File: src/rtl/id_hazard_ctrl.sv
// Decode-stage hazard controller: operand forwarding, load/scoreboard stalls,
// and a registered issue slot toward execute.
module id_hazard_ctrl #(
  parameter int DATA_WIDTH     = 32,
  parameter int REG_ADDR_WIDTH = 5,
  parameter int FWD_STAGES     = 3,
  parameter int CNT_WIDTH      = 16
) (
  input  logic                               clk,
  input  logic                               rst_n,
  input  logic                               d_valid_i,
  input  logic [REG_ADDR_WIDTH-1:0]          d_rs1_addr_i,
  input  logic [REG_ADDR_WIDTH-1:0]          d_rs2_addr_i,
  input  logic                               d_use_rs1_i,
  input  logic                               d_use_rs2_i,
  input  logic [DATA_WIDTH-1:0]              d_rs1_data_i,
  input  logic [DATA_WIDTH-1:0]              d_rs2_data_i,
  input  logic [REG_ADDR_WIDTH-1:0]          d_rd_addr_i,
  input  logic                               d_rd_wr_i,
  input  logic                               d_is_mc_i,
  input  logic [FWD_STAGES-1:0]              fwd_wr_i,
  input  logic [FWD_STAGES*REG_ADDR_WIDTH-1:0] fwd_addr_i,
  input  logic [FWD_STAGES*DATA_WIDTH-1:0]   fwd_data_i,
  input  logic [FWD_STAGES-1:0]              fwd_ld_pend_i,
  input  logic                               mc_done_i,
  input  logic [REG_ADDR_WIDTH-1:0]          mc_rd_addr_i,
  input  logic [DATA_WIDTH-1:0]              mc_rd_data_i,
  input  logic                               flush_i,
  input  logic                               e_ready_i,
  output logic                               d_ready_o,
  output logic                               e_valid_o,
  output logic [DATA_WIDTH-1:0]              e_rs1_o,
  output logic [DATA_WIDTH-1:0]              e_rs2_o,
  output logic [REG_ADDR_WIDTH-1:0]          e_rd_addr_o,
  output logic                               e_rd_wr_o,
  output logic                               e_is_mc_o,
  output logic                               stall_o,
  output logic                               sb_busy_o,
  output logic [CNT_WIDTH-1:0]               stall_cnt_o
);

  localparam int SB_DEPTH = 2**REG_ADDR_WIDTH;

  logic [SB_DEPTH-1:0]   sb;
  logic [SB_DEPTH-1:0]   sb_next;
  logic [DATA_WIDTH-1:0] rs1_sel;
  logic [DATA_WIDTH-1:0] rs2_sel;
  logic                  hazard;
  logic                  issue;

  // Stages are scanned oldest to youngest so the youngest matching writer wins.
  function automatic logic [DATA_WIDTH-1:0] select_operand(
    input logic [REG_ADDR_WIDTH-1:0] addr,
    input logic [DATA_WIDTH-1:0]     rf_data
  );
    logic [DATA_WIDTH-1:0] res;
    res = (mc_done_i && (mc_rd_addr_i == addr)) ? mc_rd_data_i : rf_data;
    for (int i = FWD_STAGES - 1; i >= 0; i--) begin
      if (fwd_wr_i[i] && (fwd_addr_i[i*REG_ADDR_WIDTH +: REG_ADDR_WIDTH] == addr))
        res = fwd_data_i[i*DATA_WIDTH +: DATA_WIDTH];
    end
    if (addr == '0)
      res = '0;
    return res;
  endfunction

  function automatic logic load_hit(input logic [REG_ADDR_WIDTH-1:0] addr);
    logic hit;
    hit = 1'b0;
    for (int i = 0; i < FWD_STAGES; i++) begin
      if (fwd_wr_i[i] && fwd_ld_pend_i[i] &&
          (fwd_addr_i[i*REG_ADDR_WIDTH +: REG_ADDR_WIDTH] == addr))
        hit = 1'b1;
    end
    return hit && (addr != '0);
  endfunction

  // A pending multi-cycle result retiring this very cycle no longer blocks.
  function automatic logic sb_pending(input logic [REG_ADDR_WIDTH-1:0] addr);
    return (addr != '0) && sb[addr] && !(mc_done_i && (mc_rd_addr_i == addr));
  endfunction

  always_comb begin
    rs1_sel = select_operand(d_rs1_addr_i, d_rs1_data_i);
    rs2_sel = select_operand(d_rs2_addr_i, d_rs2_data_i);
    hazard  = (d_use_rs1_i && (load_hit(d_rs1_addr_i) || sb_pending(d_rs1_addr_i))) ||
              (d_use_rs2_i && (load_hit(d_rs2_addr_i) || sb_pending(d_rs2_addr_i))) ||
              (d_rd_wr_i && sb_pending(d_rd_addr_i));
    stall_o   = d_valid_i && hazard && !flush_i;
    issue     = d_valid_i && !stall_o && !flush_i && (e_ready_i || !e_valid_o);
    d_ready_o = issue;
    sb_busy_o = |sb;
  end

  // Set is applied after clear so a same-address set/clear leaves the bit set.
  always_comb begin
    sb_next = sb;
    if (mc_done_i)
      sb_next[mc_rd_addr_i] = 1'b0;
    if (issue && d_is_mc_i && d_rd_wr_i && (d_rd_addr_i != '0))
      sb_next[d_rd_addr_i] = 1'b1;
    sb_next[0] = 1'b0;
  end

  always_ff @(posedge clk or negedge rst_n) begin
    if (!rst_n) begin
      sb          <= '0;
      stall_cnt_o <= '0;
    end else begin
      sb <= sb_next;
      if (stall_o && (stall_cnt_o != {CNT_WIDTH{1'b1}}))
        stall_cnt_o <= stall_cnt_o + CNT_WIDTH'(1);
    end
  end

  // Flush and bubbles only drop valid; payload is held until the next issue.
  always_ff @(posedge clk or negedge rst_n) begin
    if (!rst_n) begin
      e_valid_o   <= 1'b0;
      e_rs1_o     <= '0;
      e_rs2_o     <= '0;
      e_rd_addr_o <= '0;
      e_rd_wr_o   <= 1'b0;
      e_is_mc_o   <= 1'b0;
    end else if (flush_i) begin
      e_valid_o <= 1'b0;
    end else if (issue) begin
      e_valid_o   <= 1'b1;
      e_rs1_o     <= rs1_sel;
      e_rs2_o     <= rs2_sel;
      e_rd_addr_o <= d_rd_addr_i;
      e_rd_wr_o   <= d_rd_wr_i;
      e_is_mc_o   <= d_is_mc_i;
    end else if (e_ready_i) begin
      e_valid_o <= 1'b0;
    end
  end

endmodule

File: config.mk
export PLATFORM = ihp-sg13g2
export DESIGN_NAME = id_hazard_ctrl
export DESIGN_NICKNAME = d
export VERILOG_FILES = /design/src/rtl/id_hazard_ctrl.sv
export SDC_FILE = /design/constraint.sdc
export NUM_CORES = 1
export LEC_CHECK = 0
export ABC_AREA = 1
export BUFFER_PORTS_ARGS = -buffer_cell sg13g2_buf_1
export CAP_MARGIN = 20
export CORE_ASPECT_RATIO = 1.4
export CORE_MARGIN = 25
export CORE_UTILIZATION = 35
export CTS_CLUSTER_DIAMETER = 200
export CTS_CLUSTER_SIZE = 4
export DETAILED_ROUTE_END_ITERATION = 12
export GPL_TIMING_DRIVEN = 0
export PLACE_DENSITY = 0.62
export SLEW_MARGIN = 20
export SYNTH_ARGS = -nofsm -noshare
export SYNTH_HDL_FRONTEND = slang
export SYNTH_SLANG_ARGS = --single-unit
File: constraint.sdc
create_clock -name clk -period 6.65 [get_ports clk]
set_input_delay 1.33 -clock clk [delete_from_list [all_inputs] [get_ports clk]]
set_output_delay 1.33 -clock clk [all_outputs]
set_load 0.01 [all_outputs]
# == Word level (Yosys, flattened, before mapping) ==
# Cells that the tools add are included.
# totals
ff_bits,119
wordCells,119
out_inout_bits,91
inputBits,243
# op_classes
bitwise,4
n_mux,31
order_cmp,6
add_sub_neg,1
eq_ne,10
reduce_logical,59
# op_table
op,n
32-bit 2-to-1 mux,12
5-bit == test,9
1-bit logical AND,40
32-bit AND,1
32-bit inverter,1
32-bit bitwise OR,1
31-bit OR reduction,1
"5-bit by 6-bit < comparator with 1-bit output, second input constant",4
"16-bit by 1-bit adder with 16-bit output, second input constant",1
"16-bit != test, second input constant",1
1-bit binary-select mux with 5-bit select,3
5-bit nonzero test,3
1-bit 2-to-1 mux,14
1-bit demux with 5-bit select,2
"5-bit by 1-bit >= comparator with 1-bit output, second input constant",2
5-bit logical NOT,2
1-bit logical NOT,6
1-bit logical OR,5
3-bit nonzero test,1
2-bit AND reduction,1
1-bit inverter,1

# == Logic depth before layout (Yosys ltp) ==
# Gate-level depths: netlist of run 1.
# depth
ltp_word,20
ltp_mapped,21
ltp_nobuf,16

# == Worst setup path before layout of run 1 ==
# Ideal clock, no wire load.
# synth_path
path_type,input port to output port
startpoint,input port mc_rd_addr_i[2]
endpoint,output port d_ready_o
t_arrival_ns,2.633
n_path_buf,7
required_time_ns,5.320
cell_stages,16
setup_slack_ns,2.687
cell_sequence,buf_2 -> inv_1 -> nand2_1 -> a221oi_1 -> buf_1 -> nand2_1 -> buf_1 -> nand3_1 -> nand2_1 -> nand2_1 -> nand3_1 -> buf_2 -> nor2_1 -> buf_2 -> buf_4 -> buf_2
# synth_via
elab_chain_len,14
word_cells_on_any_way,25
classes_between,eq/ne: 3; reduce/logical: 22
# synth_rtl
element,line,text
"start, declared",26,"input logic [REG_ADDR_WIDTH-1:0] mc_rd_addr_i,"
5-bit == test,80,return (addr != '0) && sb[addr] && !(mc_done_i && (mc_rd_addr_i == addr));
1-bit logical AND,80,
1-bit logical NOT,80,
1-bit logical AND,80,
"1-bit logical OR, on equally long branches","86, 87",
"1-bit logical AND, on equally long branches","86, 87",
1-bit logical OR,86,hazard = (d_use_rs1_i && (load_hit(d_rs1_addr_i) || sb_pending(d_rs1_addr_i))) ||
1-bit logical OR (*),87,(d_use_rs2_i && (load_hit(d_rs2_addr_i) || sb_pending(d_rs2_addr_i))) ||
1-bit logical AND (*) (2 in a row),89,stall_o = d_valid_i && hazard && !flush_i;
1-bit logical NOT (*),90,issue = d_valid_i && !stall_o && !flush_i && (e_ready_i || !e_valid_o);
1-bit logical AND (*) (3 in a row),90,
"end, declared",30,"output logic d_ready_o,"
# Every way passes the cells marked *; elsewhere a longest branch is shown, timed or not.

# == Final worst setup path of run 1 ==
# layout_path
startpoint,input port d_rs2_addr_i[3]
endpoint,output port d_ready_o
# layout_via
elab_chain_len,16
word_cells_on_any_way,28
classes_between,eq/ne: 4; mux: 5; reduce/logical: 19
# layout_rtl
element,line,text
"start, declared",13,"input logic [REG_ADDR_WIDTH-1:0] d_rs2_addr_i,"
"parallel branches: the longest is 6 deep, another holds 1-bit binary-select mux with 5-bit select",n/a,
1-bit logical OR (*),87,
1-bit logical AND (*),87,
1-bit logical OR (*),86,
1-bit logical OR (*),87,
1-bit logical AND (*) (2 in a row),89,
1-bit logical NOT (*),90,
1-bit logical AND (*) (3 in a row),90,
# Every way passes the cells marked *. The select of a mux whose other input is x is not followed.

==> results.md, run 1 <==
- The synthesized netlist occupies a cell area of 0.0180 mm^2.
- The setup slack of the most critical reg-to-reg path is 3.95 ns.
- The CTS root buffer is sg13g2_buf_8.
- The final count of hold timing violations is 0.
- In this run, synthesis produced a sequential element count of 119.
- The number of standard cells in the final layout excluding fillers is 2,093.
- The worst setup path is launched from a primary input.
- The area growth from synthesis to layout is 26.3%.
- The later pin in the worst-skew pair is clocked with a latency of 0.38 ns.
- In this run the worst path has a maximum fanout of 8.
- The synthesized design spends more area on one cell type than any other, namely sg13g2_dfrbpq_1.
- Clock tree synthesis found a total of 119 sinks.
- Yosys attributes the largest share of cell area to sg13g2_dfrbpq_1 (32%), sg13g2_nand2_1 (14%), sg13g2_a21oi_1 (11%), sg13g2_nand3_1 (10%), sg13g2_o21ai_1 (5.5%).
- The path with the worst hold slack has its endpoint at stall_cnt_o[15].
- The flow inserted 0 tap cells.
- Entering global routing, the biggest net connects 17 pins.
- The critical path goes through buf_1 -> buf_1 -> nor2_1 -> inv_1 -> nor4_1 -> inv_1 -> nand2_1 -> nand2_1 -> nand2_1 -> nand3_1 -> buf_2 -> buf_1 -> nor2_1 -> buf_2 -> buf_4 -> buf_1 -> buf_2 -> buf_1.
- The post-route antenna net violation count is 0.
- By startpoint and endpoint, the worst setup path is classified as in -> out.
- Dividing the detail-routed wire length by the instance count gives 34.0 um.
- In this run the critical register-to-register path is captured at e_rs2_o[15].
- The total of endpoints with negative setup slack in the final report is 0.
- After legalization and detailed placement, the total HPWL measured 60.4 mm.
- The largest stage delay on the critical path is 0.38 ns.
- The data arrival at the endpoint of the critical path is 4.15 ns.
- In this run the critical register-to-register path is launched from sb[5].
- Averaged over all synthesized cells, the footprint is 11.3 um^2.
- The post-detailed-route DRC marker count is 0.
- The worst-case IR drop observed on VDD is 2.82 mV.
- The placeable core region is 0.0505 mm^2.
- Clock skew on the completed layout was measured at 0.00994 ns.
- Once the floorplan was initialized, standard cells occupied 35.7% of the core.
- In this run the horizontal extent of the chip is 242 um.
- The synthesized netlist contains 27 unique library cells.
- The number of cells on the worst reg-to-reg path is 22.
- Summing over every cut layer, the via total after detailed routing is 13,399.
- The number of buffers inserted by port buffering is 314.
- Synthesis handed over a netlist of 1,594 instances.
- After global routing the overflow that remains totals 0.
- The H-tree was split into 5 levels.
- In the final design database the tool counted 2,329 nets.
- The total wirelength of the detailed-routed design is 71.2 mm.
- The most numerous cell type found on the critical path is sg13g2_buf_1.
- STA puts the critical path data required time at 5.32 ns.
- The number of iterations in the first detailed-routing pass is 5.
- The post-synthesis net count is 1,837.
- Of the synthesized area, sequential elements account for 32.3%.
- The congestion estimate from routability-driven global placement came to 0.638.
- The via count normalized by instance count is 6.40.
- The final hold slack is 0.296 ns.
- The cell count of the worst hold path is 1.
- The detailed router finished its first iteration with 1,157 violations.
- In this run the tightest slew margin relative to its limit is 81.5%.
- Setup repair after global routing left no endpoint under its margin.
- The number of gates resized after CTS is 0.
- The row count is 70.
- In the synthesized netlist, the cells that appear most often are sg13g2_nand2_1 (342), sg13g2_a21oi_1 (219), sg13g2_nand3_1 (202).
- The most used flip-flop cell after synthesis is sg13g2_dfrbpq_1.
- Post-CTS timing repair inserted 0 buffers for setup.
- The clock input transition at the sequential cells of the worst setup and hold paths is 0.02 ns.
- During I/O placement, the number of pins put on the boundary was 334.
- The height of the die is 319 um.
- The die area is 0.0771 mm^2.
- The beginning of the worst hold path is stall_cnt_o[15].
- The first global-routing pass estimated 100 mm of wire.
- The total routing usage reported by global routing is 11.9%.
- The number of global-route vias before repair is 12,709.
- The number of placed cells counting well taps is 2,034.
- The time the worst path needs with I/O delays and setup is 5.48 ns.
- At the pin with the least slew margin, the transition time is 0.463 ns.
- The max-capacitance violation count is 0.
- The worst setup path is captured at an output pin.
- The number of hold buffers added after cts is 0.
- The class of the worst hold path is reg -> reg.
- The number of buffers on the longest clock path is 3.
- The initial antenna violation count is 0.
- Dividing total power by cell area gives a power density of 118 mW/mm^2.
- The max-slew violation total from the final report came to 0.
- Total power for the finished layout comes to 2.68 mW.
- For this run, the number of Yosys warnings is 1.
- Of the available clock period, the critical path in the final layout requires 82.4%.
- In the final timing run, aggregate negative setup slack is 0 ns.
- The top cell type by area accounts for 32.3% of the synthesized area.
- The cell with the largest stage delay on the worst path is sg13g2_nor4_1.
- The checks that failed: fanout limit.
- The TritonCTS clock tree is done.
- The number of antenna diodes in the final layout is 0.
- The number of clock buffers inserted by TritonCTS is 49.
- The number of max-fanout violations in the final report came to 1.
- sg13g2_nand2_1 is the most common cell in the netlist.
- The total leakage power is 1820 nW.
- The share of final-layout standard cells stronger than drive strength 1 is 5.11%.
- The run finished, with violations left.
- For this run, the top clock speed supported by timing is 0.183 GHz.
[worst max path at each step]
| stage | startpoint | endpoint | slack [ns] | cells after the start |
|---|---|---|---|---|
| global route | d_rs2_addr_i[3] | d_ready_o | 0.91 | 18 |
| global placement | d_rs2_addr_i[2] | d_ready_o | 1.60 | 16 |
| floorplan | mc_rd_addr_i[2] | d_ready_o | 2.69 | 16 |
| CTS | d_rs2_addr_i[3] | d_ready_o | 1.12 | 18 |
| detailed placement | d_rs2_addr_i[3] | d_ready_o | 1.13 | 18 |
| finish | d_rs2_addr_i[3] | d_ready_o | 1.17 | 18 |
[through the flow]
stage                     worst slack (ns)  util (%)  cell area, um^2
after floorplan                       2.69         -            18000
after global placement                1.60      40.2            20300
after detailed placement              1.13      42.0            21200
after CTS                             1.12      45.1            22800
after global routing                 0.911      45.1            22800
final                                 1.17      45.1            22800
[power by group]
part	switching [mW]	internal, mW
clock network	0.311	0.717
registers	0.0500	1.13
logic	0.303	0.170
[cells by family after synthesis]
kind of cell           count (synthesis)  share of synthesized area, %
buffers and inverters                301                          11.2
AO/OA/AOI/OAI                        378                          19.5
flip-flops                           119                          32.3
XOR/XNOR                              31                          2.49
AND/OR/NAND/NOR                      765                          34.5
[state kept, by name, summed over array words and instances (netlist names)]
signal	count
e_is_mc_o	1
e_rd_addr_o	5
e_rd_wr_o	1
e_rs1_o	32
e_rs2_o	32
e_valid_o	1
sb	31
stall_cnt_o	16
[critical path, delay by kind of cell]
| family | cells | cell delay, ns |
|---|---|---|
| buffers and inverters | 11 | 1.84 |
| and+or+nand+nor | 7 | 0.97 |
[cell type report]
class	count	area (um^2)
Timing Repair Buffer	441	3200
Sequential cell	119	5830
Fill cell	3300	27700
Clock buffer	49	1500
Inverter	167	911
Buffer	134	1110
Multi-Input combinational cell	1174	10200
Clock inverter	9	49.0
[cell usage in the layout, fill, tap and decap left out]
cell             count
sg13g2_nand3b_1      1
sg13g2_buf_2        25
sg13g2_a22oi_1      47
sg13g2_buf_4         5
sg13g2_a221oi_1      2
sg13g2_dfrbpq_1    119
sg13g2_buf_1       543
sg13g2_nand2b_1      7
sg13g2_xor2_1       25
sg13g2_nor3_1       13
sg13g2_nor2b_1       8
sg13g2_nor3_2        4
sg13g2_and3_1        3
sg13g2_a21oi_1     219
sg13g2_inv_2         1
sg13g2_xnor2_1       6
sg13g2_o21ai_1     110
sg13g2_nand4_1      22
sg13g2_buf_16       17
sg13g2_nand3_1     202
sg13g2_and2_1        3
sg13g2_buf_8        34
sg13g2_nand2_2      21
sg13g2_nand2_1     342
sg13g2_nor4_1        9
sg13g2_inv_1       175
sg13g2_nor2_1      130
[routing by layer]
metal | vias to the layer above | share of wire [%] | wire length [um] | GRT usage (%)
Metal5 | - | 0.36 | 257 | 0
Metal1 | 6364 | - | - | -
Metal4 | 24 | 9.8 | 6950 | 1.54
Metal3 | 799 | 44 | 31300 | 18.4
Metal2 | 6212 | 46 | 32700 | 28.7
No activity file was read; power rests on OpenSTA's default activity.
==> run 2: changes to the inputs <==
--- a/config.mk
+++ b/config.mk
@@ -15,7 +15,7 @@
 export CTS_CLUSTER_SIZE = 4
 export DETAILED_ROUTE_END_ITERATION = 12
 export GPL_TIMING_DRIVEN = 0
-export PLACE_DENSITY = 0.62
+export PLACE_DENSITY = 0.64
 export SLEW_MARGIN = 20
 export SYNTH_ARGS = -nofsm -noshare
 export SYNTH_HDL_FRONTEND = slang
==> constraint.sdc (replaced) <==
create_clock -name clk -period 4.5 [get_ports clk]
set_input_delay 0.9 -clock clk [delete_from_list [all_inputs] [get_ports clk]]
set_output_delay 0.9 -clock clk [all_outputs]
set_load 0.01 [all_outputs]
==> run 2 against run 1 <==
Net effect: the run still ends with fanout limit unresolved; utilization barely moved; via count decreased by 0.84%; routed wire length is 0.44% lower; first-iteration DRC count rose by 5.7%; power grew 47%; sequential share of layout area about the same; sequential power grew 48%; register-to-register slack worse by 2.0 ns; largest cell class unchanged; highest routed layer unchanged.
==> results.md, run 2 (synthesized netlist as in run 1, its figures left out) <==
- Outcome: finished with violations (unchanged).
- Violations in the final reports: fanout limit (unchanged).
- The time the worst path needs with I/O delays and setup is 4.23 ns.
- Most frequent cells in the layout: sg13g2_buf_1 (540), sg13g2_nand2_1 (342), sg13g2_a21oi_1 (219), sg13g2_nand3_1 (202), sg13g2_inv_1 (174) (was sg13g2_buf_1 (543), sg13g2_nand2_1 (342), sg13g2_a21oi_1 (219), sg13g2_nand3_1 (202), sg13g2_inv_1 (175)).
- The slew at the pin with the worst max-slew slack came to 0.461 ns (was 0.463 ns).
- The total power of the final layout is 3.96 mW (was 2.68 mW).
- The cell count of the worst hold path is 2 (was 1).
- The floorplan die width is 242 um (unchanged).
- The effective utilization at floorplan is 35.7% (unchanged).
- The number of fill cells in the layout is 3,342 (was 3,300).
- The leftover overflow at the end of global routing is 0 (unchanged).
- The data arrival at the endpoint of the critical path was 3.33 ns (was 4.15 ns).
- The half-perimeter wire length after detailed placement is 59.6 mm (was 60.4 mm).
- The count of inserted tapcells was 0 (unchanged).
- The final hold slack came to 0.293 ns (was 0.296 ns).
- The number of hold buffers added after cts is 0 (unchanged).
- The height of the die is 319 um (unchanged).
- The number of antenna diodes is 0 (unchanged).
- The final critical path takes up 94.0% of the cycle.
- The area taken by flip-flops and latches is 0.00583 mm^2 (unchanged).
- The class of the worst hold path is reg -> reg (unchanged).
- The routed length per instance is 33.9 um (was 34.0 um).
- The beginning of the worst hold path is e_is_mc_o (was stall_cnt_o[15]).
- The setup slack of the most critical reg-to-reg path is 1.98 ns (was 3.95 ns).
- The total wirelength of the detailed-routed design is 70.9 mm (was 71.2 mm).
- The total of endpoints with negative setup slack in the final report was 0 (unchanged).
- The pin count of the biggest net entering global routing was 17 (unchanged).
- For this run, the top clock speed supported by timing is 0.236 GHz.
- The summed negative setup slack over all endpoints is 0 ns (unchanged).
- The utilization after layout was 45.1% (about the same).
- The global placer's final weighted congestion was 0.632 (was 0.638).
- The post-route antenna net violation count is 0 (unchanged).
- The startpoint kind of the worst setup timing path is a primary input (unchanged).
- The routed via count is 13,287 (was 13,399).
- The layout net count is 2,329 (unchanged).
- The worst relative slew slack is 81.6% (was 81.5%).
- The number of DRC violations after detailed-routing iteration 0 is 1,223 (was 1,157).
- The final count of hold timing violations is 0 (unchanged).
- The max-slew violation total from the final report was 0 (unchanged).
- The synthesis-to-finish area growth came to 26.4% (was 26.3%).
- The post-detailed-route DRC marker count is 0 (unchanged).
- The level count of the clock H-tree is 5 (unchanged).
- The setup clock skew after layout is 0.00789 ns (was 0.00994 ns).
- The number of clock buffers inserted by TritonCTS came to 49 (unchanged).
- The via count normalized by instance count is 6.35 (was 6.40).
- The post-detailed-placement cell area is 0.0212 mm^2 (about the same).
- The number of buffers inserted by port buffering is 314 (unchanged).
- The row count is 70 (unchanged).
- The number of buffers on the longest clock path is 3 (unchanged).
- The total routing usage reported by global routing is 11.8% (was 11.9%).
- The critical path start-end classification is in -> out (unchanged).
- The number of max-fanout violations in the final report came to 1 (unchanged).
- The number of global-route vias before repair is 12,786 (was 12,709).
- The max-capacitance violation count was 0 (unchanged).
- The number of cells on the worst reg-to-reg path is 20 (was 22).
- The total leakage power is 1810 nW (was 1820 nW).
- The CTS root buffer is sg13g2_buf_8 (unchanged).
- The TritonCTS clock tree is done (unchanged).
- The most common cell after layout, fill and taps aside is sg13g2_buf_1 (unchanged).
- The clock input transition at the sequential cells of the worst setup and hold paths is 0.02 ns (about the same).
- The startpoint of the worst register-to-register path is sb[14] (was sb[5]).
- The share of final-layout standard cells stronger than drive strength 1 is 5.35% (was 5.11%).
- The power density normalized to cell area is 173 mW/mm^2 (was 118 mW/mm^2).
- The summed area of non-filler cells in the final layout came to 0.0228 mm^2 (about the same).
- The data required time of the worst path came to 3.60 ns (was 5.32 ns).
- The number of top-level pins was 334 (unchanged).
- The number of sinks driven by the clock tree is 119 (unchanged).
- The die area is 0.0771 mm^2 (unchanged).
- The total area of multi-input combinational cells was 0.0102 mm^2 (about the same).
- The maximum VDD drop is 4.47 mV (was 2.82 mV).
- The endpoint of the worst hold-timing path is e_is_mc_o (was stall_cnt_o[15]).
- The initial antenna violation count is 0 (unchanged).
- Largest registers ranked by flip-flop count: e_rs1_o (32), e_rs2_o (32), sb (31) (unchanged).
- The maximum fanout along the worst path came to 8 (unchanged).
- The sort of element at the end of the critical path is an output pin (unchanged).
- The endpoint of the worst register-to-register path is sb[31] (was e_rs2_o[15]).
- The number of iterations in the first detailed-routing pass is 4 (was 5).
- The clock latency on the worst-skew pair is 0.38 ns (about the same).
- The placeable core region is 0.0505 mm^2 (unchanged).
- The global-route wire length before repair is 100 mm (about the same).
-- run 2: stage by stage --
step | setup WS [ns] | instances
6_report | 0.271 | 2093
5_1_grt | -0.0120 | 2093
4_1_cts | 0.107 | 2091
3_5_place_dp | -0.188 | 2033
3_3_place_gp | 0.253 | 1908
2_1_floorplan | 1.40 | 1594
-- run 2: layer usage --
layer / vias up / share of wire (%) / wire (um) / global-route usage, %
Metal5: - / 0.14 / 97 / 0.0226
Metal3: 826 / 43 / 30700 / 17.9
Metal1: 6359 / - / - / -
Metal2: 6087 / 47 / 33500 / 29.4
Metal4: 15 / 9.3 / 6580 / 1.14
-- run 2: worst max-delay path by stage --
| stage | startpoint | to | slack [ns] |
|---|---|---|---|
| after floorplan | mc_rd_addr_i[2] | d_ready_o | 1.40 |
| after global placement | d_rs2_addr_i[2] | d_ready_o | 0.25 |
| after detailed placement | d_rs2_addr_i[3] | d_ready_o | -0.19 |
| after CTS | d_rs2_addr_i[3] | d_ready_o | 0.11 |
| after global routing | mc_rd_addr_i[2] | d_ready_o | -0.01 |
| final | mc_rd_addr_i[2] | d_ready_o | 0.27 |
-- run 2: critical path: stages --
cell and delay [ns]:
sg13g2_buf_2 0.11, sg13g2_inv_1 0.16, sg13g2_nand2_1 0.09, sg13g2_a221oi_1 0.17, sg13g2_buf_2 0.19, sg13g2_nand2_1 0.07, sg13g2_buf_1 0.20, sg13g2_nand3_1 0.09
sg13g2_nand2_1 0.12, sg13g2_nand2_1 0.06, sg13g2_nand3_1 0.10, sg13g2_buf_2 0.11, sg13g2_buf_1 0.15, sg13g2_nor2_1 0.09, sg13g2_buf_2 0.11, sg13g2_buf_4 0.12
sg13g2_buf_2 0.20, sg13g2_buf_2 0.16, sg13g2_buf_1 0.10
-- run 2: cell type report --
cell class	instances	share of cell area, %
buffer	134	4.87
multi-input combinational	1174	44.7
clock buffer	49	6.59
timing repair buffer	441	14.0
inverter	167	4.00
sequential	119	25.5
clock inverter	9	0.215
-- run 2: timing repair --
action / in CTS / in global routing
setup buffers: 0 / 1
pin swaps: 0 / 1
endpoints found under the setup margin: 1 / 1
cloned: 0 / 0
gates resized for setup: 2 / 3
-- run 2: power breakdown --
part	switching, mW	internal (mW)
logic	0.443	0.251
clock network	0.455	1.06
registers	0.0752	1.67
total	0.973	2.98
==> run 3: changes to the inputs <==
--- a/config.mk
+++ b/config.mk
@@ -6,7 +6,7 @@
 export NUM_CORES = 1
 export LEC_CHECK = 0
 export ABC_AREA = 1
-export BUFFER_PORTS_ARGS = -buffer_cell sg13g2_buf_1
+export BUFFER_PORTS_ARGS = -buffer_cell sg13g2_buf_2
 export CAP_MARGIN = 20
 export CORE_ASPECT_RATIO = 1.4
 export CORE_MARGIN = 25
@@ -16,7 +16,6 @@
 export DETAILED_ROUTE_END_ITERATION = 12
 export GPL_TIMING_DRIVEN = 0
 export PLACE_DENSITY = 0.64
-export SLEW_MARGIN = 20
 export SYNTH_ARGS = -nofsm -noshare
 export SYNTH_HDL_FRONTEND = slang
 export SYNTH_SLANG_ARGS = --single-unit
==> run 3 against run 2 <==
Net effect: the run still ends with fanout limit unresolved; clock-buffer cell count stayed put; clock power hardly changed; sequential share of layout area is 0.62 points lower; fmax is 0.60% lower; cell count stayed put; critical endpoint unchanged; largest cell class unchanged; highest routed layer unchanged.
==> results.md, run 3 (synthesized netlist as in run 1, its figures left out) <==
- The number of cells on the worst reg-to-reg path came to 22 (was 20).
- The number of hold buffers added after cts came to 0 (unchanged).
- The total leakage power is 1800 nW (was 1810 nW).
- The setup slack of the critical path after layout is 0.246 ns (was 0.271 ns).
- The number of buffers inserted by port buffering is 314 (unchanged).
- The startpoint of the worst register-to-register path is sb[5] (was sb[14]).
- The slew at the pin with the worst max-slew slack is 0.450 ns (was 0.461 ns).
- Most frequent cells in the layout: sg13g2_nand2_1 (342), sg13g2_buf_2 (340), sg13g2_buf_1 (228), sg13g2_a21oi_1 (219), sg13g2_nand3_1 (202) (was sg13g2_buf_1 (540), sg13g2_nand2_1 (342), sg13g2_a21oi_1 (219), sg13g2_nand3_1 (202), sg13g2_inv_1 (174)).
- The post-detailed-route DRC marker count is 0 (unchanged).
- The number of max-fanout violations in the final report was 1 (unchanged).
- Largest registers ranked by flip-flop count: e_rs1_o (32), e_rs2_o (32), sb (31) (unchanged).
- The initial antenna violation count is 0 (unchanged).
- The power density normalized to cell area is 172 mW/mm^2 (was 173 mW/mm^2).
- The maximum VDD drop is 5.08 mV (was 4.47 mV).
- Sequence of cells on the critical path: buf_2 -> inv_1 -> nand2_1 -> a221oi_1 -> buf_1 -> nand2_1 -> buf_1 -> nand3_1 -> nand2_1 -> nand2_1 -> nand3_1 -> buf_2 -> buf_1 -> nor2_1 -> buf_2 -> buf_4 -> buf_2 -> buf_2 -> buf_2 (was buf_2 -> inv_1 -> nand2_1 -> a221oi_1 -> buf_2 -> nand2_1 -> buf_1 -> nand3_1 -> nand2_1 -> nand2_1 -> nand3_1 -> buf_2 -> buf_1 -> nor2_1 -> buf_2 -> buf_4 -> buf_2 -> buf_2 -> buf_1).
- The post-route antenna net violation count is 0 (unchanged).
- The die area is 0.0771 mm^2 (unchanged).
- The CTS root buffer is sg13g2_buf_8 (unchanged).
- The number of sinks driven by the clock tree was 119 (unchanged).
- Outcome: finished with violations (unchanged).
- The final count of hold timing violations came to 0 (unchanged).
- The share of final-layout standard cells stronger than drive strength 1 came to 20.2% (was 5.35%).
- The beginning of the worst hold path is e_is_mc_o (unchanged).
- The time the worst path needs with I/O delays and setup is 4.25 ns (was 4.23 ns).
- The effective utilization at floorplan was 35.7% (unchanged).
- The clock input transition at the sequential cells of the worst setup and hold paths was 0.02 ns (about the same).
- The class of the worst hold path is reg -> reg (unchanged).
- The number of buffers on the longest clock path was 3 (unchanged).
- The number of iterations in the first detailed-routing pass was 5 (was 4).
- The synthesis-to-finish area growth came to 29.6% (was 26.4%).
- The max-slew violation total from the final report is 0 (unchanged).
- The amount of wire on Metal3 after detailed routing is 30.5 mm (was 30.7 mm).
- The data required time of the worst path came to 3.60 ns (about the same).
- The layout net count is 2,329 (unchanged).
- The setup clock skew after layout is 0.0102 ns (was 0.00789 ns).
- The critical path start-end classification is in -> out (unchanged).
- The pin count of the biggest net entering global routing came to 17 (unchanged).
- The number of placed cells counting well taps was 2,033 (unchanged).
- The level count of the clock H-tree is 5 (unchanged).
- The number of standard cells in the final layout excluding fillers is 2,093 (unchanged).
- The cell count of the worst hold path is 2 (unchanged).
- The number of DRC violations after detailed-routing iteration 0 is 1,257 (was 1,223).
- The number of top-level pins is 334 (unchanged).
- The leftover overflow at the end of global routing is 0 (unchanged).
- The count of inserted tapcells was 0 (unchanged).
- The total routing usage reported by global routing was 11.8% (about the same).
- The routed via count came to 13,310 (was 13,287).
- The global-route wire length before repair is 101 mm (was 100 mm).
- The endpoint of the worst register-to-register path is sb[31] (unchanged).
- The height of the die is 319 um (unchanged).
- The setup slack of the most critical reg-to-reg path is 1.96 ns (was 1.98 ns).
- The via count normalized by instance count was 6.36 (was 6.35).
- The final hold slack is 0.294 ns (was 0.293 ns).
- The total of endpoints with negative setup slack in the final report is 0 (unchanged).
- The max-capacitance violation count is 0 (unchanged).
- The worst relative slew slack is 82.1% (was 81.6%).
- The number of global-route vias before repair is 12,897 (was 12,786).
- The maximum fanout along the worst path is 8 (unchanged).
- The row count is 70 (unchanged).
- The sort of element at the end of the critical path is an output pin (unchanged).
- The total wirelength of the detailed-routed design is 71.4 mm (was 70.9 mm).
- The TritonCTS clock tree is done (unchanged).
- The ratio of final minimum period to clock period is 94.5% (was 94.0%).
- The half-perimeter wire length after detailed placement came to 60.3 mm (was 59.6 mm).
- The cell repeated most along the worst path was sg13g2_buf_2 (unchanged).
- The number of clock buffers inserted by TritonCTS was 49 (unchanged).
- The routed length per instance is 34.1 um (was 33.9 um).
- The total power of the final layout is 4.02 mW (was 3.96 mW).
- The data arrival at the endpoint of the critical path is 3.35 ns (was 3.33 ns).
- The clock latency on the worst-skew pair came to 0.38 ns (about the same).
- The floorplan die width came to 242 um (unchanged).
- The number of antenna diodes is 0 (unchanged).
- The Metal4 wirelength from detailed routing came to 6.50 mm (was 6.58 mm).
- The most common cell after layout, fill and taps aside is sg13g2_nand2_1 (was sg13g2_buf_1).
- The cell with the largest stage delay on the worst path is sg13g2_buf_1 (unchanged).
- The global placer's final weighted congestion is 0.636 (was 0.632).
- Violations in the final reports: fanout limit (unchanged).
- The critical path startpoint is mc_rd_addr_i[2] (unchanged).
- The placeable core region is 0.0505 mm^2 (unchanged).
- The Metal2 routed wirelength after detailed routing came to 34.2 mm (was 33.5 mm).
- The endpoint of the worst hold-timing path is e_is_mc_o (unchanged).
- The worst setup timing slack at the placement stage is -0.149 ns (was -0.188 ns).
- The number of fill cells in the layout was 3,305 (was 3,342).
- Setup repair after global routing left no endpoint under its margin.
- The largest stage delay on the critical path was 0.24 ns (was 0.20 ns).
- The top achievable clock speed is 0.235 GHz (was 0.236 GHz).
- The startpoint kind of the worst setup timing path is a primary input (unchanged).
## run 3: cell types whose count changed in the layout (fill, tap and decap cells not counted)
| cell | change |
|---|---|
| sg13g2_buf_1 | -312 |
| sg13g2_inv_2 | -1 |
| sg13g2_buf_2 | +312 |
| sg13g2_inv_1 | +1 |
## run 3: timing repair
| action | 4_1_cts | 5_1_grt |
|---|---|---|
| gates resized for setup | 1 | 1 |
| setup buffers | 0 | 1 |
| setup endpoints to repair | 1 | 1 |
| pin swaps | 0 | 1 |
## run 3: critical path: cells and delay by family
kind | cells | cell delay (ns)
compound gates | 1 | 0.15
simple gates | 7 | 0.63
buf+inv | 11 | 1.67
## run 3: power breakdown
group | total (mW) | switching (mW) | internal (mW)
sequential | 1.75 | 0.0778 | 1.67
combinational | 0.756 | 0.449 | 0.308
clock | 1.51 | 0.452 | 1.06
total | 4.02 | 0.978 | 3.04
## run 3: metrics by stage
step / area [um^2] / utilization, % / TNS [ns]
after floorplan: 18000 / - / 0
after global placement: 20900 / 41.3 / 0
after detailed placement: 21800 / 43.1 / -0.149
after CTS: 23400 / 46.2 / 0
after global routing: 23400 / 46.3 / 0
final: 23400 / 46.3 / 0
## run 3: per-layer routing
metal / vias up / share of wire [%] / track usage [%]
Metal4: 29 / 9.1 / 0.958
Metal5: - / 0.24 / 0.0406
Metal2: 6147 / 48 / 29.5
Metal3: 783 / 43 / 18.0
Metal1: 6351 / - / -
## run 3: final cells by class
| class | instances | area [um^2] | area share, % |
|---|---|---|---|
| Buffer | 134 | 1110 | 4.74 |
| Multi-Input combinational cell | 1174 | 10200 | 43.7 |
| Timing Repair Buffer | 441 | 3770 | 16.1 |
| Clock buffer | 49 | 1500 | 6.43 |
| Sequential cell | 119 | 5830 | 24.9 |
| Inverter | 167 | 911 | 3.90 |
| Clock inverter | 9 | 49.0 | 0.210 |
## run 3: how the worst max path moves through the flow
| stage | slack [ns] | to | depth (start not counted) |
|---|---|---|---|
| 2_1_floorplan | 1.40 | d_ready_o | 16 |
| 6_report | 0.25 | d_ready_o | 19 |
| 4_1_cts | 0.01 | d_ready_o | 18 |
| 3_3_place_gp | 0.30 | d_ready_o | 16 |
| 3_5_place_dp | -0.15 | d_ready_o | 18 |
| 5_1_grt | 0.01 | d_ready_o | 23 |
